This run uses the IHP SG13G2 PDK with a modified .lib file. The gates' delay, capacitance and power values were changed, so the results differ from those of the original IHP SG13G2. The other PDK files (.lef, .gds, wire RC) are unchanged.

<file path="src/rtl/sid_output_stage_if.sv">
// Voice-sample bus between the voice generator/DAC side and the SID output stage.
// Carries the per-sample controls in and the registered DAC sample out.
interface sid_output_stage_if;
  logic [11:0] din;
  logic [2:0]  cutoff;
  logic [7:0]  volume;
  logic        bypass;
  logic [11:0] dout;
  logic        dout_valid;
  logic        busy;

  modport master (output din, cutoff, volume, bypass, input dout, dout_valid, busy);
  modport slave  (input din, cutoff, volume, bypass, output dout, dout_valid, busy);
endinterface

</file>
<file path="src/rtl/sid_output_stage.sv">
// Decimate voice samples to one per DIV clocks, 1st-order IIR low-pass, serial volume multiply.
// Latency 10 clocks from capture to dout_valid; no backpressure, one sample per DIV clocks.
module sid_output_stage #(
  parameter int DIV  = 16,
  parameter int FRAC = 8
) (
  input logic              clk,
  input logic              rst_n,
  sid_output_stage_if.slave bus
);
  localparam int HALF = 1 << (FRAC - 1);

  typedef enum logic [1:0] {IDLE, FILT, MUL, DONE} state_t;

  state_t      state, state_nxt;
  logic [15:0] cnt;
  logic        tick;

  logic [11:0] din_s;
  logic [2:0]  k_s;
  logic [7:0]  vol_s;
  logic        byp_s;

  logic [20:0] acc;
  logic [11:0] y;
  logic [19:0] prod, mcand;
  logic [7:0]  mplier;
  logic [2:0]  bit_cnt;
  logic [11:0] dout_r;
  logic        dout_valid_r;

  logic signed [21:0] target, diff, half_k, rnd, step;
  logic [20:0]        acc_new;
  logic [21:0]        y_wide, y_sh;
  logic [11:0]        y_next;

  assign tick           = (cnt == 16'(DIV - 1));
  assign bus.busy       = (state != IDLE);
  assign bus.dout       = dout_r;
  assign bus.dout_valid = dout_valid_r;

  always_ff @(posedge clk or negedge rst_n) begin
    if (!rst_n) begin
      cnt   <= '0;
      state <= IDLE;
    end else begin
      cnt   <= tick ? '0 : cnt + 16'd1;
      state <= state_nxt;
    end
  end

  always_comb begin
    state_nxt = state;
    case (state)
      IDLE:    if (tick) state_nxt = FILT;
      FILT:    state_nxt = MUL;
      MUL:     if (bit_cnt == 3'd7) state_nxt = DONE;
      DONE:    state_nxt = IDLE;
      default: state_nxt = IDLE;
    endcase
  end

  // Rounded arithmetic-shift step keeps acc within [-63,+64] of the target once settled.
  always_comb begin
    target = $signed(22'(din_s) << FRAC);
    diff   = target - $signed({1'b0, acc});
    half_k = 22'sd1 <<< (k_s - 3'd1);
    rnd    = diff + half_k;
    step   = rnd >>> k_s;
    if (byp_s || k_s == 3'd0) acc_new = 21'(din_s) << FRAC;
    else                      acc_new = 21'($signed({1'b0, acc}) + step);
    y_wide = {1'b0, acc_new} + 22'(HALF);
    y_sh   = y_wide >> FRAC;
    y_next = (y_sh > 22'd4095) ? 12'd4095 : y_sh[11:0];
  end

  always_ff @(posedge clk or negedge rst_n) begin
    if (!rst_n) begin
      din_s        <= '0;
      k_s          <= '0;
      vol_s        <= '0;
      byp_s        <= 1'b0;
      acc          <= '0;
      y            <= '0;
      prod         <= '0;
      mcand        <= '0;
      mplier       <= '0;
      bit_cnt      <= '0;
      dout_r       <= '0;
      dout_valid_r <= 1'b0;
    end else begin
      dout_valid_r <= 1'b0;
      case (state)
        IDLE: if (tick) begin
          din_s <= bus.din;
          k_s   <= bus.cutoff;
          vol_s <= bus.volume;
          byp_s <= bus.bypass;
        end
        FILT: begin
          acc     <= acc_new;
          y       <= y_next;
          mcand   <= {8'd0, y_next};
          mplier  <= vol_s;
          prod    <= '0;
          bit_cnt <= '0;
        end
        MUL: begin
          if (mplier[0]) prod <= prod + mcand;
          mcand   <= mcand << 1;
          mplier  <= mplier >> 1;
          bit_cnt <= bit_cnt + 3'd1;
        end
        DONE: begin
          // Full-scale volume is exact unity rather than 255/256.
          dout_r       <= (vol_s == 8'd255) ? y : prod[19:8];
          dout_valid_r <= 1'b1;
        end
        default: ;
      endcase
    end
  end

  a_no_tick_while_busy: assert property (@(posedge clk) disable iff (!rst_n) !(tick && state != IDLE));
endmodule

</file>
<file path="src/flat_wrapper.sv">
// flat-port wrapper written by rule: the top's interface ports become plain ports
module sid_output_stage_flat 
#(
  parameter int DIV  = 16,
  parameter int FRAC = 8
)
  (clk, rst_n, bus_din, bus_cutoff, bus_volume, bus_bypass, bus_dout, bus_dout_valid, bus_busy);
  sid_output_stage_if bus_i ();
  input logic clk;
  input logic rst_n;
  input wire logic [$bits(bus_i.din)-1:0] bus_din;
  input wire logic [$bits(bus_i.cutoff)-1:0] bus_cutoff;
  input wire logic [$bits(bus_i.volume)-1:0] bus_volume;
  input wire logic [$bits(bus_i.bypass)-1:0] bus_bypass;
  output wire logic [$bits(bus_i.dout)-1:0] bus_dout;
  output wire logic [$bits(bus_i.dout_valid)-1:0] bus_dout_valid;
  output wire logic [$bits(bus_i.busy)-1:0] bus_busy;
  assign bus_i.din = bus_din;
  assign bus_i.cutoff = bus_cutoff;
  assign bus_i.volume = bus_volume;
  assign bus_i.bypass = bus_bypass;
  assign bus_dout = bus_i.dout;
  assign bus_dout_valid = bus_i.dout_valid;
  assign bus_busy = bus_i.busy;
  sid_output_stage #(.DIV(DIV), .FRAC(FRAC)) u_core (.clk(clk), .rst_n(rst_n), .bus(bus_i));
endmodule
</file>
<file path="config.mk">
export PLATFORM = ihp-sg13g2
export DESIGN_NAME = sid_output_stage_flat
export DESIGN_NICKNAME = d
export VERILOG_FILES = /design/src/rtl/sid_output_stage_if.sv /design/src/rtl/sid_output_stage.sv /design/src/flat_wrapper.sv
export SDC_FILE = /design/constraint.sdc
export NUM_CORES = 1
export LEC_CHECK = 0
export ABC_AREA = 1
export ABC_CLOCK_PERIOD_IN_PS = 5700
export BUFFER_PORTS_ARGS = -buffer_cell sg13g2_buf_2
export CAP_MARGIN = 20
export CORE_UTILIZATION = 65
export DETAILED_ROUTE_END_ITERATION = 12
export LIB_FILES = /design/modified/sg13g2_stdcell_typ_1p20V_25C.lib
export PLACE_DENSITY = 0.85
export SLEW_MARGIN = 0
export SYNTH_ARGS = -nofsm -noshare
export SYNTH_HDL_FRONTEND = slang
export SYNTH_SLANG_ARGS = --single-unit
export TNS_END_PERCENT = 5
</file>
<file path="constraint.sdc">
create_clock -name clk -period 5.7 [get_ports clk]
set_input_delay 1.14 -clock clk [delete_from_list [all_inputs] [get_ports clk]]
set_output_delay 1.14 -clock clk [all_outputs]
set_load 0.01 [all_outputs]
</file>
<file path="ihp-sg13g2_excerpts/config.mk">
# Some lines of ihp-sg13g2/config.mk
# The design's config.mk overrides what is set with ?=.
export DONT_USE_CELLS += \
sg13g2_lgcp_1 \
sg13g2_sighold \
sg13g2_slgcp_1 \
sg13g2_dfrbp_2
export IO_PLACER_V ?= Metal2
export IO_PLACER_H ?= Metal3
export CORE_MARGIN ?= 17.5
export PLACE_DENSITY ?= 0.65
export MIN_ROUTING_LAYER    ?= Metal2
export MAX_ROUTING_LAYER    ?= Metal5
</file>
<file path="ihp-sg13g2_excerpts/tech.lef">
# Some lines of ihp-sg13g2/lef/sg13g2_tech.lef
LAYER Metal1
  TYPE ROUTING ;
  DIRECTION HORIZONTAL ;
  PITCH 0.42 ;
  WIDTH 0.16 ;
END Metal1
LAYER Metal2
  TYPE ROUTING ;
  DIRECTION VERTICAL ;
  PITCH 0.48 ;
  WIDTH 0.20 ;
END Metal2
LAYER Metal3
  TYPE ROUTING ;
  DIRECTION HORIZONTAL ;
  PITCH 0.42 ;
  WIDTH 0.20 ;
END Metal3
LAYER Metal4
  TYPE ROUTING ;
  DIRECTION VERTICAL ;
  PITCH 0.48 ;
  WIDTH 0.20 ;
END Metal4
LAYER Metal5
  TYPE ROUTING ;
  DIRECTION HORIZONTAL ;
  PITCH 0.42 ;
  WIDTH 0.20 ;
END Metal5
# Some lines of ihp-sg13g2/lef/sg13g2_stdcell.lef
SITE CoreSite
  CLASS CORE ;
  SIZE 0.48 BY 3.78 ;
END CoreSite
</file>
<file path="ihp-sg13g2_excerpts/setRC.tcl">
# Some lines of ihp-sg13g2/setRC.tcl
# kohm/um and pF/um, for estimates until the routed wires are extracted.
set_layer_rc -layer Metal2 -resistance 2.53519E-03 -capacitance 1.69121E-04
set_layer_rc -layer Metal3 -resistance 1.54329E-03 -capacitance 1.82832E-04
set_layer_rc -layer Metal4 -resistance 6.31424E-04 -capacitance 1.66454E-04
set_layer_rc -layer Metal5 -resistance 6.84051E-04 -capacitance 8.57431E-05
set_wire_rc -signal -resistance 2.07259E-03 -capacitance 1.73072E-04
set_wire_rc -clock -resistance 2.48603E-03 -capacitance 1.44812E-04
</file>
<file path="ihp-sg13g2_excerpts/modified/cells.lib">
/* Modified .lib (not the original IHP SG13G2 values) */
/* Excerpt of the modified library that the flow read. It holds, for a selection of cell families,
   the type with the most instances after synthesis (run 1). It also covers part of the worst setup
   path after synthesis (run 1). Delay tables are given for some arcs of that path, cut to the rows
   and columns near its slews and loads. Further tables are examples, with their first few index
   points only. Everything else is left out. */
/* /design/modified/sg13g2_stdcell_typ_1p20V_25C.lib (modified) */
library (sg13g2_stdcell_typ_1p20V_25C) {
  delay_model : table_lookup;
  capacitive_load_unit (1,pf);
  leakage_power_unit : "1pW";
  time_unit : "1ns";
  voltage_unit : "1V";
  input_threshold_pct_fall : 50;
  input_threshold_pct_rise : 50;
  nom_voltage : 1.2;
  output_threshold_pct_fall : 50;
  output_threshold_pct_rise : 50;
  slew_lower_threshold_pct_fall : 20;
  slew_lower_threshold_pct_rise : 20;
  slew_upper_threshold_pct_fall : 80;
  slew_upper_threshold_pct_rise : 80;
  power_lut_template (POWER_7x7ds1) {
    variable_1 : input_transition_time;
    variable_2 : total_output_net_capacitance;
  }
  lu_table_template (TIMING_DELAY_7x7ds1) {
    variable_1 : input_net_transition;
    variable_2 : total_output_net_capacitance;
  }
  power_lut_template (passive_POWER_7x1ds1) {
    variable_1 : input_transition_time;
  }
  cell (sg13g2_a21oi_1) {
    area : 9.072;
    cell_leakage_power : 116.767;
    pin (Y) {
      direction : "output";
      function : "!((A1*A2)+B1)";
    }
    pin (A1) {
      direction : "input";
      capacitance : 0.00301392;
    }
    pin (A2) {
      direction : "input";
      capacitance : 0.00304949;
    }
    pin (B1) {
      direction : "input";
      capacitance : 0.00287829;
    }
  }
  cell (sg13g2_a21oi_2) {
    area : 14.5152;
    pin (Y) {
      direction : "output";
      function : "!((A1*A2)+B1)";
      timing () {
        related_pin : "A1";
        timing_sense : negative_unate;
        timing_type : combinational;
        cell_fall (TIMING_DELAY_7x7ds1) {
          index_1 ("0.0186, 0.0966");
          index_2 ("0.001, 0.0468");
          values ( \
            "0.032846, 0.121602", \
            "0.0579887, 0.159851" \
          );
        }
      }
    }
    pin (A1) {
      direction : "input";
      capacitance : 0.00581304;
    }
    pin (A2) {
      direction : "input";
      capacitance : 0.00608028;
    }
    pin (B1) {
      direction : "input";
      capacitance : 0.00564011;
    }
  }
  cell (sg13g2_and2_1) {
    area : 9.072;
    cell_leakage_power : 162.38;
    pin (X) {
      direction : "output";
      function : "(A*B)";
      timing () {
        related_pin : "A";
        timing_sense : positive_unate;
        timing_type : combinational;
        cell_rise (TIMING_DELAY_7x7ds1) {
          index_1 ("0.0186, 0.0966");
          index_2 ("0.001, 0.0234");
          values ( \
            "0.0470712, 0.0959082", \
            "0.0699259, 0.119454" \
          );
        }
      }
    }
    pin (A) {
      direction : "input";
      capacitance : 0.00244086;
    }
    pin (B) {
      direction : "input";
      capacitance : 0.00243468;
    }
  }
  cell (sg13g2_buf_1) {
    area : 7.2576;
    cell_leakage_power : 194.158;
    pin (X) {
      direction : "output";
      function : "A";
    }
    pin (A) {
      direction : "input";
      capacitance : 0.00233129;
    }
  }
  cell (sg13g2_buf_16) {
    area : 45.36;
    pin (X) {
      direction : "output";
      function : "A";
      timing () {
        related_pin : "A";
        timing_sense : positive_unate;
        timing_type : combinational;
        cell_rise (TIMING_DELAY_7x7ds1) {
          index_1 ("0.0186, 0.0966, 0.174");
          index_2 ("0.001, 0.3744");
          values ( \
            "0.0509323, 0.118247", \
            "0.0851851, 0.153586", \
            "0.107404, 0.177639" \
          );
        }
      }
    }
    pin (A) {
      direction : "input";
      capacitance : 0.0175614;
    }
  }
  cell (sg13g2_dfrbpq_1) {
    area : 48.9888;
    cell_leakage_power : 954.665;
    pin (Q) {
      direction : "output";
      function : "IQ";
      timing () {
        related_pin : "CLK";
        timing_sense : non_unate;
        timing_type : rising_edge;
        cell_rise (TIMING_DELAY_7x7ds1) {
          index_1 ("0.0186, 0.0966, 0.174");
          index_2 ("0.001, 0.0234");
          values ( \
            "0.181322, 0.257005", \
            "0.224904, 0.301254", \
            "0.25468, 0.33089" \
          );
        }
      }
    }
    pin (CLK) {
      direction : "input";
      capacitance : 0.00293586;
      internal_power () {
        rise_power (passive_POWER_7x1ds1) {
          index_1 ("0.0186, 0.0966, 0.174");
          values ( \
            "0.0122619, 0.0118332, 0.0118625" \
          );
        }
      }
    }
    pin (D) {
      direction : "input";
      capacitance : 0.0015048;
    }
    pin (RESET_B) {
      direction : "input";
      capacitance : 0.00539186;
    }
    ff (IQ,IQN) {
      clear : "RESET_B'";
      clocked_on : "CLK";
      next_state : "D";
    }
  }
  cell (sg13g2_inv_1) {
    area : 5.4432;
    cell_leakage_power : 80.6441;
    pin (Y) {
      direction : "output";
      function : "!(A)";
      timing () {
        related_pin : "A";
        timing_sense : negative_unate;
        timing_type : combinational;
        cell_rise (TIMING_DELAY_7x7ds1) {
          index_1 ("0.0186, 0.0966, 0.174");
          index_2 ("0.001, 0.0234, 0.039");
          values ( \
            "0.0168631, 0.0696155, 0.105072", \
            "0.0326634, 0.104451, 0.14132", \
            "0.0405566, 0.132045, 0.173214" \
          );
        }
      }
      internal_power () {
        related_pin : "A";
        rise_power (POWER_7x7ds1) {
          index_1 ("0.0186, 0.0966");
          index_2 ("0.001, 0.0234, 0.039");
          values ( \
            "0.00106286, 0.00136677, 0.00136259", \
            "0.00106254, 0.0011976, 0.00125126" \
          );
        }
      }
    }
    pin (A) {
      direction : "input";
      capacitance : 0.00352696;
    }
  }
  cell (sg13g2_mux2_1) {
    area : 18.144;
    cell_leakage_power : 431.093;
    pin (X) {
      direction : "output";
      function : "(!S*A0)+(S*A1)";
      timing () {
        related_pin : "A0";
        timing_sense : positive_unate;
        timing_type : combinational;
        cell_rise (TIMING_DELAY_7x7ds1) {
          index_1 ("0.0186, 0.0966");
          index_2 ("0.001, 0.0234");
          values ( \
            "0.0590995, 0.111927", \
            "0.0856657, 0.138743" \
          );
        }
      }
    }
    pin (A0) {
      direction : "input";
      capacitance : 0.00294738;
    }
    pin (A1) {
      direction : "input";
      capacitance : 0.00305769;
    }
    pin (S) {
      direction : "input";
      capacitance : 0.00535333;
    }
  }
  cell (sg13g2_nand2_1) {
    area : 7.2576;
    cell_leakage_power : 112.119;
    pin (Y) {
      direction : "output";
      function : "!(A*B)";
    }
    pin (A) {
      direction : "input";
      capacitance : 0.00331882;
    }
    pin (B) {
      direction : "input";
      capacitance : 0.00342484;
    }
  }
  cell (sg13g2_nand2_2) {
    area : 10.8864;
    pin (Y) {
      direction : "output";
      function : "!(A*B)";
      timing () {
        related_pin : "B";
        timing_sense : negative_unate;
        timing_type : combinational;
        cell_fall (TIMING_DELAY_7x7ds1) {
          index_1 ("0.0186, 0.0966");
          index_2 ("0.001, 0.0468");
          values ( \
            "0.041254, 0.163818", \
            "0.0705473, 0.209288" \
          );
        }
      }
    }
    pin (A) {
      direction : "input";
      capacitance : 0.00643036;
    }
    pin (B) {
      direction : "input";
      capacitance : 0.0065701;
    }
  }
  cell (sg13g2_nor2_1) {
    area : 7.2576;
    cell_leakage_power : 108.63;
    pin (Y) {
      direction : "output";
      function : "!(A+B)";
      internal_power () {
        related_pin : "B";
        rise_power (POWER_7x7ds1) {
          index_1 ("0.0186, 0.0966");
          index_2 ("0.001, 0.0234, 0.039");
          values ( \
            "0.00148145, 0.00175854, 0.0017602", \
            "0.00142613, 0.00159055, 0.00161411" \
          );
        }
      }
    }
    pin (A) {
      direction : "input";
      capacitance : 0.00325353;
    }
    pin (B) {
      direction : "input";
      capacitance : 0.00312339;
    }
  }
  cell (sg13g2_nor3_2) {
    area : 16.3296;
    pin (Y) {
      direction : "output";
      function : "!(A+B+C)";
      timing () {
        related_pin : "B";
        timing_sense : negative_unate;
        timing_type : combinational;
        cell_rise (TIMING_DELAY_7x7ds1) {
          index_1 ("0.0186, 0.0966, 0.174");
          index_2 ("0.001, 0.0468, 0.078");
          values ( \
            "0.0465822, 0.193964, 0.292784", \
            "0.0642554, 0.214911, 0.314122", \
            "0.0747396, 0.233766, 0.333166" \
          );
        }
      }
    }
    pin (A) {
      direction : "input";
      capacitance : 0.00616287;
    }
    pin (B) {
      direction : "input";
      capacitance : 0.00615443;
    }
    pin (C) {
      direction : "input";
      capacitance : 0.00596188;
    }
  }
  cell (sg13g2_o21ai_1) {
    area : 9.072;
    cell_leakage_power : 129.173;
    pin (Y) {
      direction : "output";
      function : "!((A1+A2)*B1)";
      timing () {
        related_pin : "A1";
        timing_sense : negative_unate;
        timing_type : combinational;
        cell_rise (TIMING_DELAY_7x7ds1) {
          index_1 ("0.0186, 0.0966, 0.174");
          index_2 ("0.001, 0.0234");
          values ( \
            "0.0782046, 0.261644", \
            "0.111558, 0.299557", \
            "0.133244, 0.332005" \
          );
        }
      }
    }
    pin (A1) {
      direction : "input";
      capacitance : 0.00300068;
    }
    pin (A2) {
      direction : "input";
      capacitance : 0.00297313;
    }
    pin (B1) {
      direction : "input";
      capacitance : 0.00285657;
    }
  }
  cell (sg13g2_or2_1) {
    area : 9.072;
    cell_leakage_power : 151.661;
    pin (X) {
      direction : "output";
      function : "(A+B)";
      timing () {
        related_pin : "A";
        timing_sense : positive_unate;
        timing_type : combinational;
        cell_rise (TIMING_DELAY_7x7ds1) {
          index_1 ("0.0186, 0.0966");
          index_2 ("0.001, 0.0234, 0.039");
          values ( \
            "0.0653854, 0.141916, 0.192298", \
            "0.108495, 0.185632, 0.236076" \
          );
        }
      }
    }
    pin (A) {
      direction : "input";
      capacitance : 0.00229594;
    }
    pin (B) {
      direction : "input";
      capacitance : 0.00213632;
    }
  }
  cell (sg13g2_xnor2_1) {
    area : 14.5152;
    cell_leakage_power : 389.534;
    pin (Y) {
      direction : "output";
      function : "!(A^B)";
      timing () {
        related_pin : "A";
        timing_sense : non_unate;
        timing_type : combinational;
        cell_rise (TIMING_DELAY_7x7ds1) {
          index_1 ("0.0186, 0.0966");
          index_2 ("0.001, 0.0234");
          values ( \
            "0.0658193, 0.225562", \
            "0.0991447, 0.264485" \
          );
        }
      }
    }
    pin (A) {
      direction : "input";
      capacitance : 0.00590288;
    }
    pin (B) {
      direction : "input";
      capacitance : 0.00534273;
    }
  }
}
</file>
# results with the modified .lib
[After elaboration in Yosys (flattened, before gate mapping)]
Cells that the tools add are included.
Word-level totals
  bits in registers: 139
  input port bits: 26
  output and inout bits: 14
Operators by class
  mux-type cells: 13
  shift operators: 2
  order comparisons: 1
  reductions and logical operators: 8
  $add $sub $neg: 8
  equal/unequal tests: 9
Operators with widths (number)
  20-bit case mux with 2 select lines: 2
  12-bit 2-to-1 mux: 2
  21-bit by 8-bit adder with 22-bit output, second input constant: 1
  22-bit adder: 1
  2-bit by 3-bit <<< shifter with 22-bit output, first input constant: 1
  22-bit by 3-bit >>> shifter with 21-bit output: 1
  20-bit by 21-bit subtractor with 22-bit output: 1
  21-bit adder: 1
  21-bit 2-to-1 mux: 1
  20-bit adder: 1
  20-bit 2-to-1 mux: 1
  16-bit by 1-bit adder with 16-bit output, second input constant: 1
  16-bit by 4-bit == test with 1-bit output, second input constant: 1
  16-bit 2-to-1 mux: 1
  8-bit case mux with 2 select lines: 1
  14-bit by 12-bit > comparator with 1-bit output, second input constant: 1
  8-bit == test, second input constant: 1
  2-bit case mux with 4 select lines: 1
  2-bit by 1-bit != test with 1-bit output, second input constant: 3
  3-bit case mux with 2 select lines: 1
  2-bit AND reduction: 3
  2-bit == test, second input constant: 2
  2-bit 2-to-1 mux: 2
  2-bit nonzero test: 2
  8 further kinds: 8

[Logic depth before layout (Yosys ltp)]
Gate-level depths: netlist (run 1).
  depth in word-level cells: 10
  depth in mapped cells: 55

[Least setup slack after synthesis (run 1)]
No wires, ideal clock.
  path type: register to register
  from: register u_core.k_s[1]
  to: register u_core.mcand[2]
  library setup time: 0.131 ns
  path buffers: 2
  period minus slack after synthesis: 2.844 ns
  arrival: 2.712 ns
  path slack: 2.856 ns
  required time: 5.569 ns
  cell stages (with the launch flop): 49
  cells stage by stage: dfrbpq_1 -> buf_16 -> inv_4 -> nor3_1 -> nor2_1 -> nor3_2 -> a21oi_2 -> nor2b_2 -> nor2b_2 -> nor2b_2 -> nor2b_2 -> nor3_2 -> nor2b_2 -> nor2_2 -> and2_1 -> nor2_2 -> nor2_2 -> nor3_1 -> [... 13 more ...] -> inv_2 -> nor3_2 -> inv_2 -> nor2_2 -> nor2b_2 -> nand2_2 -> nor2_2 -> nand2_2 -> nor2_2 -> nand2_2 -> nor3_2 -> a21oi_2 -> nor2_2 -> buf_8 -> nor2_2 -> nor2b_2 -> nor2b_1 -> inv_1
On the way
  word-level cells in the longest chain between the ends: 10
  elaborated cells between the ends (all ways): 12
  classes of those cells: add/sub: 4; order compare: 1; shift: 2; mux: 3; reduce/logical: 2
RTL lines
  start: declaration: line sid_output_stage.sv:20  | logic [2:0] k_s;
  start signal: assignment: line sid_output_stage.sv:96  | k_s <= bus.cutoff;
  3-bit by 1-bit subtractor with 3-bit output: line sid_output_stage.sv:67  | half_k = 22'sd1 <<< (k_s - 3'd1);
  2-bit by 3-bit <<< shifter with 22-bit output: line sid_output_stage.sv:67
  22-bit adder: line sid_output_stage.sv:68  | rnd = diff + half_k;
  22-bit by 3-bit >>> shifter with 21-bit output: line sid_output_stage.sv:69  | step = rnd >>> k_s;
  21-bit adder: line sid_output_stage.sv:71  | else acc_new = 21'($signed({1'b0, acc}) + step);
  21-bit 2-to-1 mux (*): line sid_output_stage.sv:70  | if (byp_s || k_s == 3'd0) acc_new = 21'(din_s) << FRAC;
  21-bit by 8-bit adder with 22-bit output (*): line sid_output_stage.sv:72  | y_wide = {1'b0, acc_new} + 22'(HALF);
  14-bit by 12-bit > comparator with 1-bit output: line sid_output_stage.sv:74  | y_next = (y_sh > 22'd4095) ? 12'd4095 : y_sh[11:0];
  12-bit 2-to-1 mux (*): line sid_output_stage.sv:74
  20-bit case mux with 2 select lines (*): line sid_output_stage.sv:93  | case (state)
  end signal: assignment: line sid_output_stage.sv:103  | mcand <= {8'd0, y_next};
  end signal: assignment: line sid_output_stage.sv:110  | mcand <= mcand << 1;
  end: declaration: line sid_output_stage.sv:26  | logic [19:0] prod, mcand;
Every way passes the cells marked *; elsewhere a longest branch is shown, timed or not.
A chain may end at the register's enable or synchronous reset.

[Worst setup path after layout (run 1)]
  from: register u_core.k_s[1]
  to: register u_core.y[0]
On the way
  word-level cells in the longest chain between the ends: 9
  elaborated cells between the ends (all ways): 11
  classes of those cells: add/sub: 4; order compare: 1; shift: 2; mux: 2; reduce/logical: 2
RTL lines
  3-bit by 1-bit subtractor with 3-bit output: line sid_output_stage.sv:67
  2-bit by 3-bit <<< shifter with 22-bit output: line sid_output_stage.sv:67
  22-bit adder: line sid_output_stage.sv:68
  22-bit by 3-bit >>> shifter with 21-bit output: line sid_output_stage.sv:69
  21-bit adder: line sid_output_stage.sv:71
  21-bit 2-to-1 mux (*): line sid_output_stage.sv:70
  21-bit by 8-bit adder with 22-bit output (*): line sid_output_stage.sv:72
  14-bit by 12-bit > comparator with 1-bit output: line sid_output_stage.sv:74
  12-bit 2-to-1 mux (*): line sid_output_stage.sv:74
  end signal: assignment: line sid_output_stage.sv:102  | y <= y_next;
  end: declaration: line sid_output_stage.sv:25  | logic [11:0] y;
Marked as above.

[Use of the excerpt's cells after synthesis (run 1)]
Instances and area
  nor2_1: number 381, area 2765.1 sq um
  inv_1: number 256, area 1393.5 sq um
  dfrbpq_1: number 139, area 6809.4 sq um
  a21oi_1: number 75, area 680.4 sq um
  nor3_2: number 69, area 1126.7 sq um
  and2_1: number 29, area 263.1 sq um
  mux2_1: number 27, area 489.9 sq um
  xnor2_1: number 25, area 362.9 sq um
  buf_1: number 22, area 159.7 sq um
  nand2_1: number 12, area 87.1 sq um
  nand2_2: number 6, area 65.3 sq um
  o21ai_1: number 5, area 45.4 sq um
  a21oi_2: number 3, area 43.5 sq um
  buf_16: number 2, area 90.7 sq um
  or2_1: number 1, area 9.1 sq um
  other types (18): number 392, area 4112.1 sq um
  all cells: number 1444, area 18503.9 sq um

[Slew, load and delay along the worst setup path after synthesis (run 1)]
No wires, ideal clock.
Start of the path
  path type: register to register
  clock arrival at the launching flip-flop: 0.0000 ns
Arcs
  dfrbpq_1: timing arc CLK -> Q, edges rise -> rise, input transition 0.0000 ns, fanout 1, load capacitance 0.0179 pF, cell delay 0.2278 ns
  buf_16: timing arc A -> X, edges rise -> rise, input transition 0.0950 ns, fanout 8, load capacitance 0.0494 pF, cell delay 0.0933 ns
  inv_4: timing arc A -> Y, edges rise -> fall, input transition 0.0269 ns, fanout 6, load capacitance 0.0272 pF, cell delay 0.0284 ns
  nor3_1: timing arc C -> Y, edges fall -> rise, input transition 0.0230 ns, fanout 1, load capacitance 0.0032 pF, cell delay 0.0548 ns
  nor2_1: timing arc B -> Y, edges rise -> fall, input transition 0.0582 ns, fanout 2, load capacitance 0.0094 pF, cell delay 0.0410 ns
  nor3_2: timing arc B -> Y, edges fall -> rise, input transition 0.0312 ns, fanout 3, load capacitance 0.0155 pF, cell delay 0.0962 ns
  a21oi_2: timing arc A2 -> Y, edges rise -> fall, input transition 0.0953 ns, fanout 3, load capacitance 0.0170 pF, cell delay 0.0960 ns
  nor2b_2: timing arc A -> Y, edges fall -> rise, input transition 0.0674 ns, fanout 1, load capacitance 0.0062 pF, cell delay 0.0434 ns
  nor2b_2: timing arc A -> Y, edges rise -> fall, input transition 0.0378 ns, fanout 2, load capacitance 0.0112 pF, cell delay 0.0280 ns
  nor2b_2: timing arc A -> Y, edges fall -> rise, input transition 0.0256 ns, fanout 1, load capacitance 0.0062 pF, cell delay 0.0348 ns
  nor2b_2: timing arc A -> Y, edges rise -> fall, input transition 0.0325 ns, fanout 2, load capacitance 0.0088 pF, cell delay 0.0244 ns
  nor3_2: timing arc C -> Y, edges fall -> rise, input transition 0.0227 ns, fanout 3, load capacitance 0.0127 pF, cell delay 0.0723 ns
  [... 25 more ...]
  nor2_2: timing arc B -> Y, edges fall -> rise, input transition 0.0636 ns, fanout 2, load capacitance 0.0130 pF, cell delay 0.0601 ns
  nand2_2: timing arc B -> Y, edges rise -> fall, input transition 0.0556 ns, fanout 2, load capacitance 0.0112 pF, cell delay 0.0840 ns
  nor2_2: timing arc B -> Y, edges fall -> rise, input transition 0.0638 ns, fanout 2, load capacitance 0.0120 pF, cell delay 0.0578 ns
  nand2_2: timing arc A -> Y, edges rise -> fall, input transition 0.0530 ns, fanout 3, load capacitance 0.0141 pF, cell delay 0.0842 ns
  nor3_2: timing arc C -> Y, edges fall -> rise, input transition 0.0725 ns, fanout 3, load capacitance 0.0114 pF, cell delay 0.0795 ns
  a21oi_2: timing arc A1 -> Y, edges rise -> fall, input transition 0.0818 ns, fanout 1, load capacitance 0.0058 pF, cell delay 0.0637 ns
  nor2_2: timing arc B -> Y, edges fall -> rise, input transition 0.0433 ns, fanout 2, load capacitance 0.0122 pF, cell delay 0.0531 ns
  buf_8: timing arc A -> X, edges rise -> rise, input transition 0.0513 ns, fanout 10, load capacitance 0.0615 pF, cell delay 0.0870 ns
  nor2_2: timing arc B -> Y, edges rise -> fall, input transition 0.0408 ns, fanout 1, load capacitance 0.0059 pF, cell delay 0.0234 ns
  nor2b_2: timing arc A -> Y, edges fall -> rise, input transition 0.0272 ns, fanout 2, load capacitance 0.0064 pF, cell delay 0.0355 ns
  nor2b_1: timing arc A -> Y, edges rise -> fall, input transition 0.0330 ns, fanout 1, load capacitance 0.0035 pF, cell delay 0.0230 ns
  inv_1: timing arc A -> Y, edges fall -> rise, input transition 0.0188 ns, fanout 1, load capacitance 0.0015 pF, cell delay 0.0181 ns
End of the path
  arrival: 2.7124 ns
  required time: 5.5689 ns
  path slack: 2.8565 ns

# results with the modified .lib
==> results of run 1 <==
## metrics by stage
stage | utilization, % | total power, mW | worst slack (ps) | hold WS, ps
after detailed placement | 67.7 | 2.90 | 1970 | 303
final | 73.4 | 4.19 | 1940 | 313
after global routing | 73.4 | 4.39 | 1540 | 324
after CTS | 73.4 | 4.19 | 1940 | 311
after global placement | 67.7 | 2.86 | 2110 | 299
after floorplan | - | 2.65 | 2860 | 284
## critical path: cells and delay by family, from the launching register on
family | cells | cell delay (ps)
AOI/OAI and AO/OA | 1 | 70
buffers and inverters | 4 | 530
DFF | 1 | 310
and+or+nand+nor | 42 | 2720
## logic make-up after synthesis
family / after synthesis / share of synthesized area, %
multiplexers: 27 / 2.65
AO/OA/AOI/OAI: 124 / 6.78
AND/OR/NAND/NOR: 801 / 39.5
buffers and inverters: 305 / 10.5
flip-flops: 139 / 36.8
XOR/XNOR: 48 / 3.77
## worst paths after layout
kind	startpoint	to
worst max-delay path	u_core.k_s[1]$_DFFE_PN0P_	u_core.y[0]$_DFFE_PN0P_
worst min register to register	u_core.bus.dout[7]$_DFFE_PN0P_	u_core.bus.dout[7]$_DFFE_PN0P_
worst min-delay path	u_core.bus.dout[7]$_DFFE_PN0P_	u_core.bus.dout[7]$_DFFE_PN0P_
max in group asynchronous	rst_n	u_core.din_s[5]$_DFFE_PN0P_
min in group asynchronous	rst_n	u_core.mcand[6]$_DFFE_PN0P_
worst max register to register	u_core.k_s[1]$_DFFE_PN0P_	u_core.y[0]$_DFFE_PN0P_
## layout by cell type, fill, tap and decap left out
cell type	Yosys	final
sg13g2_or2_1	1	1
sg13g2_nor4_1	4	4
sg13g2_nor2_1	381	381
sg13g2_inv_4	2	2
sg13g2_inv_2	5	5
sg13g2_xor2_1	23	23
sg13g2_nand2_2	6	6
sg13g2_and2_1	29	29
sg13g2_nor2b_1	71	71
sg13g2_nor3_2	69	69
sg13g2_nor3_1	126	126
sg13g2_buf_16	2	16
sg13g2_a21oi_2	3	3
sg13g2_a221oi_1	11	11
sg13g2_o21ai_1	5	5
sg13g2_a22oi_1	30	30
sg13g2_mux2_1	27	27
sg13g2_nand3_1	1	1
sg13g2_buf_2	8	50
sg13g2_nor4_2	1	1
sg13g2_nor2_2	69	69
sg13g2_nand2b_1	2	2
sg13g2_dfrbpq_1	139	139
sg13g2_buf_8	2	33
sg13g2_buf_1	22	72
sg13g2_inv_8	1	1
sg13g2_inv_1	256	256
sg13g2_nand2_1	12	12
sg13g2_a21oi_1	75	75
sg13g2_xnor2_1	25	25
sg13g2_nand4_1	2	2
sg13g2_nor2b_2	27	27
## flip-flops by register name (all words and copies together) (netlist names)
name and cells:
u_core.acc 21, u_core.mcand 20, u_core.prod 20, u_core.cnt 16, u_core.bus.dout 12, u_core.din_s 12
u_core.y 12, u_core.mplier 8, u_core.vol_s 8, u_core.bit_cnt 3, u_core.k_s 3, u_core.state 2
u_core.bus.dout_valid 1, u_core.byp_s 1
## Yosys cell counts
master           count
sg13g2_a221oi_1     11
sg13g2_inv_2         5
sg13g2_nor4_1        4
sg13g2_a21oi_2       3
sg13g2_buf_8         2
sg13g2_xor2_1       23
sg13g2_nand2_1      12
sg13g2_nor2b_1      71
sg13g2_mux2_1       27
sg13g2_inv_4         2
sg13g2_nand4_1       2
sg13g2_nor4_2        1
sg13g2_buf_2         8
sg13g2_nand3_1       1
sg13g2_nor2b_2      27
sg13g2_o21ai_1       5
sg13g2_and2_1       29
sg13g2_nor3_2       69
sg13g2_buf_4         7
sg13g2_buf_16        2
sg13g2_nor2_2       69
sg13g2_nor2_1      381
sg13g2_a21oi_1      75
sg13g2_nor3_1      126
sg13g2_inv_1       256
sg13g2_nand2_2       6
sg13g2_nand2b_1      2
sg13g2_a22oi_1      30
sg13g2_dfrbpq_1    139
sg13g2_or2_1         1
sg13g2_inv_8         1
sg13g2_xnor2_1      25
sg13g2_buf_1        22
## where the power goes
group	switching [mW]	total [mW]	internal, mW
sequential	0.0969	1.79	1.70
clock	0.372	1.27	0.902
combinational	0.745	1.12	0.377
total	1.21	4.19	2.98
## routing by layer
layer,global-route usage [%],vias up,wire [µm]
Metal4,0.129,2,1550
Metal3,15.9,241,13600
Metal5,0,-,22
Metal1,-,4889,-
Metal2,29.2,4140,18200
## cell type report
class	instances	area share, %
timing repair buffer	111	4.27
inverter	264	7.16
multi-input combinational	1000	47.5
clock buffer	60	7.82
sequential	139	33.2
==> flow_metrics.env, run 1 <==
export IMPL_grt_start_max_net_pins=17
export IMPL_floorplan_die_height_um=204
export IMPL_sequential_cell_area_um2=6810
export IMPL_reg2reg_setup_slack_ps=1940
export IMPL_hold_crit_depth=2
export IMPL_layout_area_overhead_vs_synth_pct=10.9
export IMPL_dr_total_vias=9272
export IMPL_power_density_nw_per_um2=204
export IMPL_ant_nets=0
export IMPL_io_buffer_count=39
export IMPL_worstPathRequired_ps=5900
export IMPL_synthCells=1444
export IMPL_proportion_of_synthesized_chip_area_in_sequential_cells_pct=36.8
export IMPL_timing_final_crit_share_pct=66.0
export IMPL_gp_congestion=0.470
export IMPL_detailedPlacementHpwl_um=25900
export IMPL_number_of_max_fanout_violations_in_the_final_report=1
export IMPL_worst_setup_hold_path_clk_slew_ps=20
export IMPL_synthesis_area_um2=18500
export IMPL_failing_checks="max-fanout violations"
export IMPL_hold_violations=0
export IMPL_gr_total_overflow=0
export IMPL_worst_path_most_repeated_cell="sg13g2_nor2_2"
export IMPL_setup_worst_path_end_class="register"
export IMPL_synthesis_area_per_instance_um2=12.8
export IMPL_number_of_global_route_vias_before_repair=9168
export IMPL_clock_tree_htree_level_count=5
export IMPL_final_fill_count=1286
export IMPL_final_instance_count_excl_fill=1574
export IMPL_insertedDiodeCount=0
export IMPL_fin_tns_setup_ps=0
export IMPL_clk_latency_worst_skew_pair_ps=330
export IMPL_rsz_0062_raised_after_global_routing="no"
export IMPL_drt_vias_per_instance=5.89
export IMPL_drt_pre_antenna_iters=5
export IMPL_grt_antenna_before_repair=0
export IMPL_worst_path_max_delay_cell="sg13g2_dfrbpq_1"
export IMPL_placement_cell_area_um2=18900
export IMPL_rows=44
export IMPL_ys_ff_latch=139
export IMPL_fin_crit_ps=3760
export IMPL_drive_above_1_share_pct=17.9
export IMPL_clock_fmax_ghz=0.266
export IMPL_timing_max_cap_violations=0
export IMPL_report_final_slew_viol_count=0
export IMPL_dieArea_um2=41500
export IMPL_die_width_um=204
export IMPL_critical_path_class="reg -> reg"
export IMPL_total_nets_final=1591
export IMPL_initial_utilization_pct=66.2
export IMPL_worst_slew_pin_transition_ps=528
export IMPL_detail_route_wl_per_cell_um=21.2
export IMPL_yosys_area_top_type="sg13g2_dfrbpq_1"
export IMPL_max_vdd_ir_drop_v=0.00363
export IMPL_timing_max_slew_rel_slack_pct=78.9
export IMPL_layout_cell_area_non_filler_um2=20500
export IMPL_synth_nets=1470
export IMPL_wire_length_of_the_first_global_routing_pass_um=54900
export IMPL_critical_path_max_fanout=8
export IMPL_synthDistinctLibCells=33
export IMPL_synth_warnings=1
export IMPL_p_leak_nw=1000
export IMPL_ctsHoldBuffers=0
export IMPL_cts_sinks=139
export IMPL_finalSetupViolations=0
export IMPL_crit_path_max_incr_delay_ps=310
export IMPL_cp_arrival_ps=3960
export IMPL_n_taps=0
export IMPL_post_synth_main_area_contributors="sg13g2_dfrbpq_1, sg13g2_nor2_1, sg13g2_inv_1, sg13g2_nor3_1, sg13g2_nor3_2"
export IMPL_ctsRootBufferMaster="sg13g2_buf_8"
export IMPL_drt_drc_violations_left=0
export IMPL_setup_worst_path_start_class="register"
export IMPL_synth_top_cell_area_share_pct=36.8
export IMPL_cts_made_buffers=49
export IMPL_floorplan_core_area_um2=27900
export IMPL_hold_class="reg -> reg"
export IMPL_fin_skew_ps=6.87
export IMPL_grt_total_usage_pct=10.9
export IMPL_multiInputGateArea_um2=9750
export IMPL_i_o_pin_count=40
export IMPL_reg2reg_depth=47
export IMPL_result_of_the_run="finished with violations"
export IMPL_detailedRoute_firstIterationViolations=617
export IMPL_post_cts_repair_setup_buffers=0
export IMPL_cts_tree="done"
export IMPL_clockBufferDepth=3
export IMPL_cts_resized=0
export IMPL_dp_cells=1514
export IMPL_total_wirelength_of_the_detailed_routed_design_um=33300
Note: power is estimated with default switching activity, not from simulation.
==> inputs of run 2 (changes only) <==
ABC_CLOCK_PERIOD_IN_PS = 3100   (was 5700)
CORE_UTILIZATION = 57   (was 65)
PLACE_DENSITY = 0.79   (was 0.85)
clock period = 3.1 ns   (was 5.7 ns; I/O delays follow)
# results with the modified .lib
==> run 2 against run 1 <==
  * The flow finishes with violations (max-fanout violations, negative setup slack)
  * Worst hold slack lost 1.9 ps
  * Register-to-register slack got worse by 2000 ps
  * Wire length up 3.6%
  * Clock skew about the same
  * Critical path type unchanged
==> flow_metrics.env, run 2 (synthesis results as in run 1) <==
export IMPL_result_of_the_run="finished with violations"
export IMPL_failing_checks="max-fanout violations, negative setup slack"
export IMPL_initial_utilization_pct=58.0
export IMPL_detailedPlacementHpwl_um=26600
export IMPL_worst_path_most_repeated_cell="sg13g2_nor2_2"
export IMPL_hold_crit_depth=2
export IMPL_drt_pre_antenna_iters=5
export IMPL_switching_part_of_the_total_pct=29.3
export IMPL_report_final_slew_viol_count=0
export IMPL_timing_final_crit_share_pct=102
export IMPL_reg2reg_setup_slack_ps=-60
export IMPL_grt_antenna_before_repair=1
export IMPL_total_wirelength_of_the_detailed_routed_design_um=34500
export IMPL_design_power_total_mw=7.89
export IMPL_grt_start_max_net_pins=17
export IMPL_grt_total_usage_pct=9.88
export IMPL_hold_class="reg -> reg"
export IMPL_worstPathRequired_ps=3300
export IMPL_floorplan_die_height_um=215
export IMPL_power_density_nw_per_um2=371
export IMPL_die_width_um=215
export IMPL_cts_sinks=139
export IMPL_worst_setup_hold_path_clk_slew_ps=20
export IMPL_cts_made_buffers=49
export IMPL_drt_vias_per_instance=5.81
export IMPL_final_instance_count_excl_fill=1630
export IMPL_clk_latency_worst_skew_pair_ps=330
export IMPL_gr_total_overflow=0
export IMPL_fin_skew_ps=7.24
export IMPL_final_common_cell="sg13g2_nor2_1"
export IMPL_final_fill_count=1607
export IMPL_most_common_layout_cells="sg13g2_nor2_1, sg13g2_inv_1, sg13g2_dfrbpq_1, sg13g2_buf_1, sg13g2_nor3_1"
export IMPL_number_of_global_route_vias_before_repair=9297
export IMPL_io_buffer_count=39
export IMPL_wire_length_of_the_first_global_routing_pass_um=55500
export IMPL_reg2reg_depth=46
export IMPL_worst_slew_pin_transition_ps=628
export IMPL_largest_registers="u_core.acc (21), u_core.mcand (20), u_core.prod (20)"
export IMPL_r2r_end="u_core.y[6]$_DFFE_PN0P_"
export IMPL_n_taps=0
export IMPL_drive_above_1_share_pct=21.6
export IMPL_clock_tree_htree_level_count=5
export IMPL_worst_hold_startpoint="u_core.cnt[7]$_DFF_PN0_"
export IMPL_sequential_cell_area_um2=6820
export IMPL_power_clock_fraction_pct=29.6
export IMPL_critical_path_reg2reg_startpoint="u_core.k_s[0]$_DFFE_PN0P_"
export IMPL_cts_tree="done"
export IMPL_i_o_pin_count=40
export IMPL_finalSetupViolations=23
export IMPL_clockBufferDepth=3
export IMPL_net_switching_power_mw=2.31
export IMPL_pwr_share_comb_pct=28.7
export IMPL_number_of_max_fanout_violations_in_the_final_report=1
export IMPL_critical_path_class="reg -> reg"
export IMPL_drt_drc_violations_left=0
export IMPL_worst_path_max_delay_cell="sg13g2_dfrbpq_1"
export IMPL_layout_area_overhead_vs_synth_pct=15.0
export IMPL_dr_total_vias=9469
export IMPL_rsz_0062_raised_after_global_routing="yes"
export IMPL_rows=47
export IMPL_gp_congestion=0.476
export IMPL_worstHoldEndpoint="u_core.cnt[7]$_DFF_PN0_"
export IMPL_cell_internal_pwr_mw=5.57
export IMPL_ant_nets=0
export IMPL_total_nets_final=1647
export IMPL_setup_worst_path_end_class="register"
export IMPL_timing_max_slew_rel_slack_pct=74.9
export IMPL_clock_fmax_ghz=0.316
export IMPL_setup_worst_path_start_class="register"
export IMPL_largest_register_ff_count=21
export IMPL_floorplan_core_area_um2=31900
export IMPL_timing_max_cap_violations=0
export IMPL_hold_violations=0
export IMPL_insertedDiodeCount=0
export IMPL_crit_path_max_incr_delay_ps=210
export IMPL_ctsRootBufferMaster="sg13g2_buf_8"
export IMPL_final_core_util_pct=66.7
export IMPL_registers_top_by_ff_count="u_core.acc"
export IMPL_fin_tns_setup_ps=-1100
export IMPL_p_leak_nw=1360
export IMPL_fin_crit_ps=3160
export IMPL_max_vdd_ir_drop_v=0.00619
export IMPL_dp_cells=1557
export IMPL_dieArea_um2=46300
export IMPL_detail_route_wl_per_cell_um=21.2
export IMPL_final_setup_worst_slack_ps=-63.0
export IMPL_detailedRoute_firstIterationViolations=458
export IMPL_critical_path_max_fanout=8
export IMPL_multiInputGateArea_um2=10000
export IMPL_cp_arrival_ps=3360
export IMPL_power_share_sequential_pct=41.7
## run 2: cell count changes in the layout (fill, tap and decap cells not counted), sizes merged
cell  before  now
buf      171  227
## run 2: worst max-delay path by stage
| stage | from | endpoint | slack, ps | cells past startpoint |
|---|---|---|---|---|
| after detailed placement | u_core.k_s[2]$_DFFE_PN0P_ | u_core.mcand[6]$_DFFE_PN0P_ | -110 | 48 |
| after floorplan | u_core.k_s[1]$_DFFE_PN0P_ | u_core.mcand[2]$_DFFE_PN0P_ | 260 | 48 |
| final | u_core.k_s[0]$_DFFE_PN0P_ | u_core.y[6]$_DFFE_PN0P_ | -60 | 46 |
| after global placement | u_core.k_s[2]$_DFFE_PN0P_ | u_core.y[9]$_DFFE_PN0P_ | -40 | 48 |
| after CTS | u_core.k_s[1]$_DFFE_PN0P_ | u_core.mcand[4]$_DFFE_PN0P_ | 0.02 | 49 |
| after global routing | u_core.k_s[0]$_DFFE_PN0P_ | u_core.y[6]$_DFFE_PN0P_ | -310 | 48 |
## run 2: through the flow
stage          setup WS [ps]  instance area, µm²  hold WS (ps)
2_1_floorplan            256               18500           284
3_3_place_gp           -36.9               19300           296
3_5_place_dp            -107               19300           306
4_1_cts               0.0189               21000           313
5_1_grt                 -310               21300           319
6_report               -63.0               21300           311
## run 2: timing repair
| item | 4_1_cts | 5_1_grt |
|---|---|---|
| setup buffers | 6 | 7 |
| endpoints found under the setup margin | 24 | 31 |
| pin swaps | 9 | 27 |
| hold buffers | 0 | 0 |
| gates resized for setup | 3 | 61 |
## run 2: metal layers
layer   wire, µm  track usage [%]  part of all wire (%)  vias up
Metal1         -                -                     -     4994
Metal5         0                0                     0        -
Metal3     13900             14.6                    40      238
Metal4      1310            0.257                   3.8        0
Metal2     19300             25.8                    56     4237
## run 2: worst max-delay path, delay by kind of cell (launching register included)
family	cells	cell delay (ps)
buffers and inverters	6	310
AO/OA/AOI/OAI	1	80
AND/OR/NAND/NOR	39	2410
flip-flops	1	210
## run 2: area by class of cell
cell class                 instances  share of cell area [%]
sequential                       139                    32.0
timing repair buffer             167                    6.46
clock buffer                      60                    7.54
inverter                         264                    6.91
multi-input combinational       1000                    47.1
## run 2: power by group through the flow
stage,clock [mW],combinational [mW],sequential (mW)
after floorplan,0,1.61,3.26
after global placement,0,2.05,3.29
after detailed placement,0,2.11,3.30
after CTS,2.35,2.14,3.29
after global routing,2.44,2.53,3.31
final,2.33,2.26,3.29
==> inputs of run 3 (changes only) <==
ABC_AREA = default   (was 1)
CORE_UTILIZATION = 59   (was 57)
PLACE_DENSITY = 0.8   (was 0.79)
# results with the modified .lib
==> run 3 against run 2 <==
  * The run still ends with max-fanout violations, negative setup slack unresolved
  * Combinational power rose to 3.7 times the previous value
  * First-iteration DRC count rose to 4.6 times the previous value
  * Worst setup slack worse by 1100 ps
  * Fmax down 25%
  * Die area up 25%
  * Clock power up 3%
  * Flip-flop and latch count unchanged
  * Power up 80%
  * Highest routed layer is now Metal5
==> flow_metrics.env, run 3 <==
export IMPL_wire_length_of_the_first_global_routing_pass_um=102000
export IMPL_synth_nets=1946
export IMPL_rsz_0062_raised_after_global_routing="yes"
export IMPL_floorplan_die_height_um=240
export IMPL_cts_tree="done"
export IMPL_cts_made_buffers=49
export IMPL_insertedDiodeCount=0
export IMPL_timing_max_cap_violations=0
export IMPL_synth_top_flop_cell="sg13g2_dfrbpq_1"
export IMPL_synthTopCellsByCount="sg13g2_nand2_1, sg13g2_o21ai_1, sg13g2_buf_1"
export IMPL_fin_crit_ps=4240
export IMPL_drt_pre_antenna_iters=5
export IMPL_layout_cell_area_non_filler_um2=30400
export IMPL_preCtsSetupSlack_ps=-941
export IMPL_sequential_cell_area_um2=6820
export IMPL_final_instance_count_excl_fill=2531
export IMPL_number_of_global_route_vias_before_repair=15600
export IMPL_yosys_area_top_type="sg13g2_dfrbpq_1"
export IMPL_total_nets_final=2548
export IMPL_proportion_of_synthesized_chip_area_in_sequential_cells_pct=27.4
export IMPL_critical_path_class="reg -> reg"
export IMPL_placement_cell_area_um2=27500
export IMPL_synthesis_area_per_instance_um2=12.9
export IMPL_p_leak_nw=1530
export IMPL_die_width_um=240
export IMPL_synthDistinctLibCells=47
export IMPL_detail_route_wl_per_cell_um=27.2
export IMPL_n_taps=0
export IMPL_power_density_nw_per_um2=468
export IMPL_largest_register_ff_count=21
export IMPL_dr_total_vias=17500
export IMPL_registers_top_by_ff_count="u_core.acc"
export IMPL_io_buffer_count=39
export IMPL_failing_checks="max-fanout violations, negative setup slack"
export IMPL_max_vdd_ir_drop_v=0.0124
export IMPL_ys_ff_latch=139
export IMPL_detailedPlacementHpwl_um=48100
export IMPL_worst_path_max_delay_cell="sg13g2_dfrbpq_2"
export IMPL_crit_path_max_incr_delay_ps=250
export IMPL_yosys_cell_count_top_type="sg13g2_nand2_1"
export IMPL_synth_top_cell_area_share_pct=27.4
export IMPL_ctsRootBufferMaster="sg13g2_buf_8"
export IMPL_synthCells=1920
export IMPL_worst_path_most_repeated_cell="sg13g2_buf_1"
export IMPL_fin_skew_ps=15.4
export IMPL_report_final_slew_viol_count=0
export IMPL_drt_drc_violations_left=0
export IMPL_most_common_layout_cells="sg13g2_buf_1, sg13g2_o21ai_1, sg13g2_nand2_1, sg13g2_nor2_1"
export IMPL_largest_registers="u_core.acc (21), u_core.mcand (20), u_core.prod (20)"
export IMPL_post_synth_main_area_contributors="sg13g2_dfrbpq_1, sg13g2_o21ai_1, sg13g2_nand2_1, sg13g2_buf_1, sg13g2_nor2_1"
export IMPL_grt_total_usage_pct=14.6
export IMPL_dieArea_um2=57700
export IMPL_clock_fmax_ghz=0.236
export IMPL_clk_latency_worst_skew_pair_ps=350
export IMPL_total_wirelength_of_the_detailed_routed_design_um=68800
export IMPL_synth_warnings=1
export IMPL_grt_start_max_net_pins=17
export IMPL_gr_total_overflow=0
export IMPL_final_fill_count=1765
export IMPL_cts_sinks=139
export IMPL_grt_antenna_before_repair=0
export IMPL_i_o_pin_count=40
export IMPL_dp_cells=2368
export IMPL_gp_congestion=0.550
export IMPL_final_common_cell="sg13g2_buf_1"
export IMPL_multiInputGateArea_um2=15100
export IMPL_worst_slew_pin_transition_ps=324
export IMPL_drive_above_1_share_pct=11.7
export IMPL_timing_max_slew_rel_slack_pct=87.1
export IMPL_critical_path_max_fanout=5
export IMPL_drt_vias_per_instance=6.89
export IMPL_layout_area_overhead_vs_synth_pct=22.2
export IMPL_initial_utilization_pct=60.5
export IMPL_worst_setup_hold_path_clk_slew_ps=30
export IMPL_hold_violations=0
export IMPL_synthesis_area_um2=24900
export IMPL_floorplan_core_area_um2=41100
export IMPL_cp_arrival_ps=4430
export IMPL_setup_worst_path_end_class="register"
export IMPL_final_setup_worst_slack_ps=-1140
export IMPL_worstPathRequired_ps=3290
export IMPL_rows=53
export IMPL_clock_tree_htree_level_count=5
export IMPL_detailedRoute_firstIterationViolations=2103
export IMPL_timing_final_crit_share_pct=137
export IMPL_ctsHoldBuffers=0
export IMPL_clockBufferDepth=3
export IMPL_ant_nets=0
export IMPL_number_of_max_fanout_violations_in_the_final_report=1
export IMPL_hold_class="reg -> reg"
export IMPL_setup_worst_path_start_class="register"
export IMPL_finalSetupViolations=39
export IMPL_result_of_the_run="finished with violations"
run 3: critical path, delay by kind of cell, from the launching register on:
family | cells | cell delay, ps
AO/OA/AOI/OAI | 5 | 690
buffers and inverters | 22 | 1680
XOR/XNOR | 2 | 290
flip-flops | 1 | 250
AND/OR/NAND/NOR | 10 | 1180
run 3: path summary, 6_finish.rpt:
| check | start | end | slack (ps) | cells after the start |
|---|---|---|---|---|
| max | u_core.k_s[1]$_DFFE_PN0P_ | u_core.mcand[0]$_DFFE_PN0P_ | -1140 | 39 |
| min | u_core.bus.dout[1]$_DFFE_PN0P_ | u_core.bus.dout[1]$_DFFE_PN0P_ | 330 | 2 |
| max reg2reg | u_core.k_s[1]$_DFFE_PN0P_ | u_core.mcand[0]$_DFFE_PN0P_ | -1140 | 39 |
| max in group asynchronous | rst_n | u_core.acc[0]$_DFFE_PN0P_ | 1730 | 4 |
| min reg2reg | u_core.bus.dout[1]$_DFFE_PN0P_ | u_core.bus.dout[1]$_DFFE_PN0P_ | 330 | 2 |
| min in group asynchronous | rst_n | u_core.vol_s[3]$_DFFE_PN0P_ | 530 | 1 |
run 3: logic make-up (layout without fill, tap and decap cells):
family                    count (synthesis)  count (layout)  synth area share [%]
and+or+nand+nor                         812             812                  29.4
DFF                                     139             139                  27.4
xor gates and xnor gates                105             105                  6.13
muxes                                    51              51                  4.13
AOI/OAI and AO/OA                       486             486                  20.4
buffers and inverters                   327             938                  12.6
run 3: final cells by class:
type                       count  share of cell area (%)
clock buffer                  60                    5.28
inverter                      72                    1.34
multi-input combinational   1454                    49.8
sequential                   139                    22.4
timing repair buffer         806                    21.2
run 3: power breakdown:
group | internal, mW | switching, mW | total, mW
registers | 3.23 | 0.270 | 3.50
clock network | 1.66 | 0.728 | 2.39
logic | 3.73 | 4.61 | 8.34
total | 8.62 | 5.61 | 14.2
run 3: timing repair:
item                                   in CTS  in global routing
pin swaps                                  69                 78
resized for setup                          52                 48
setup endpoints to repair                  39                 42
setup buffers                              54                 50
endpoints found under the hold margin       0                  0
run 3: metal layers:
metal | GRT usage (%) | vias to the layer above | wire, µm
Metal5 | 0.0421 | - | 277
Metal4 | 2.95 | 46 | 10700
Metal3 | 20.9 | 1500 | 26900
Metal2 | 36.7 | 7945 | 31000
Metal1 | - | 7960 | -
run 3: metrics by stage:
step                      hold slack (ps)  setup TNS [ps]  total power [mW]  utilization, %
after CTS                             337          -21400              13.5            72.6
after global routing                  351          -41980              15.0            74.0
after global placement                315          -23360              10.4            67.1
final                                 333          -33560              14.2            74.0
after floorplan                       291          -15500              8.36               -
after detailed placement              323          -28910              10.7            67.1
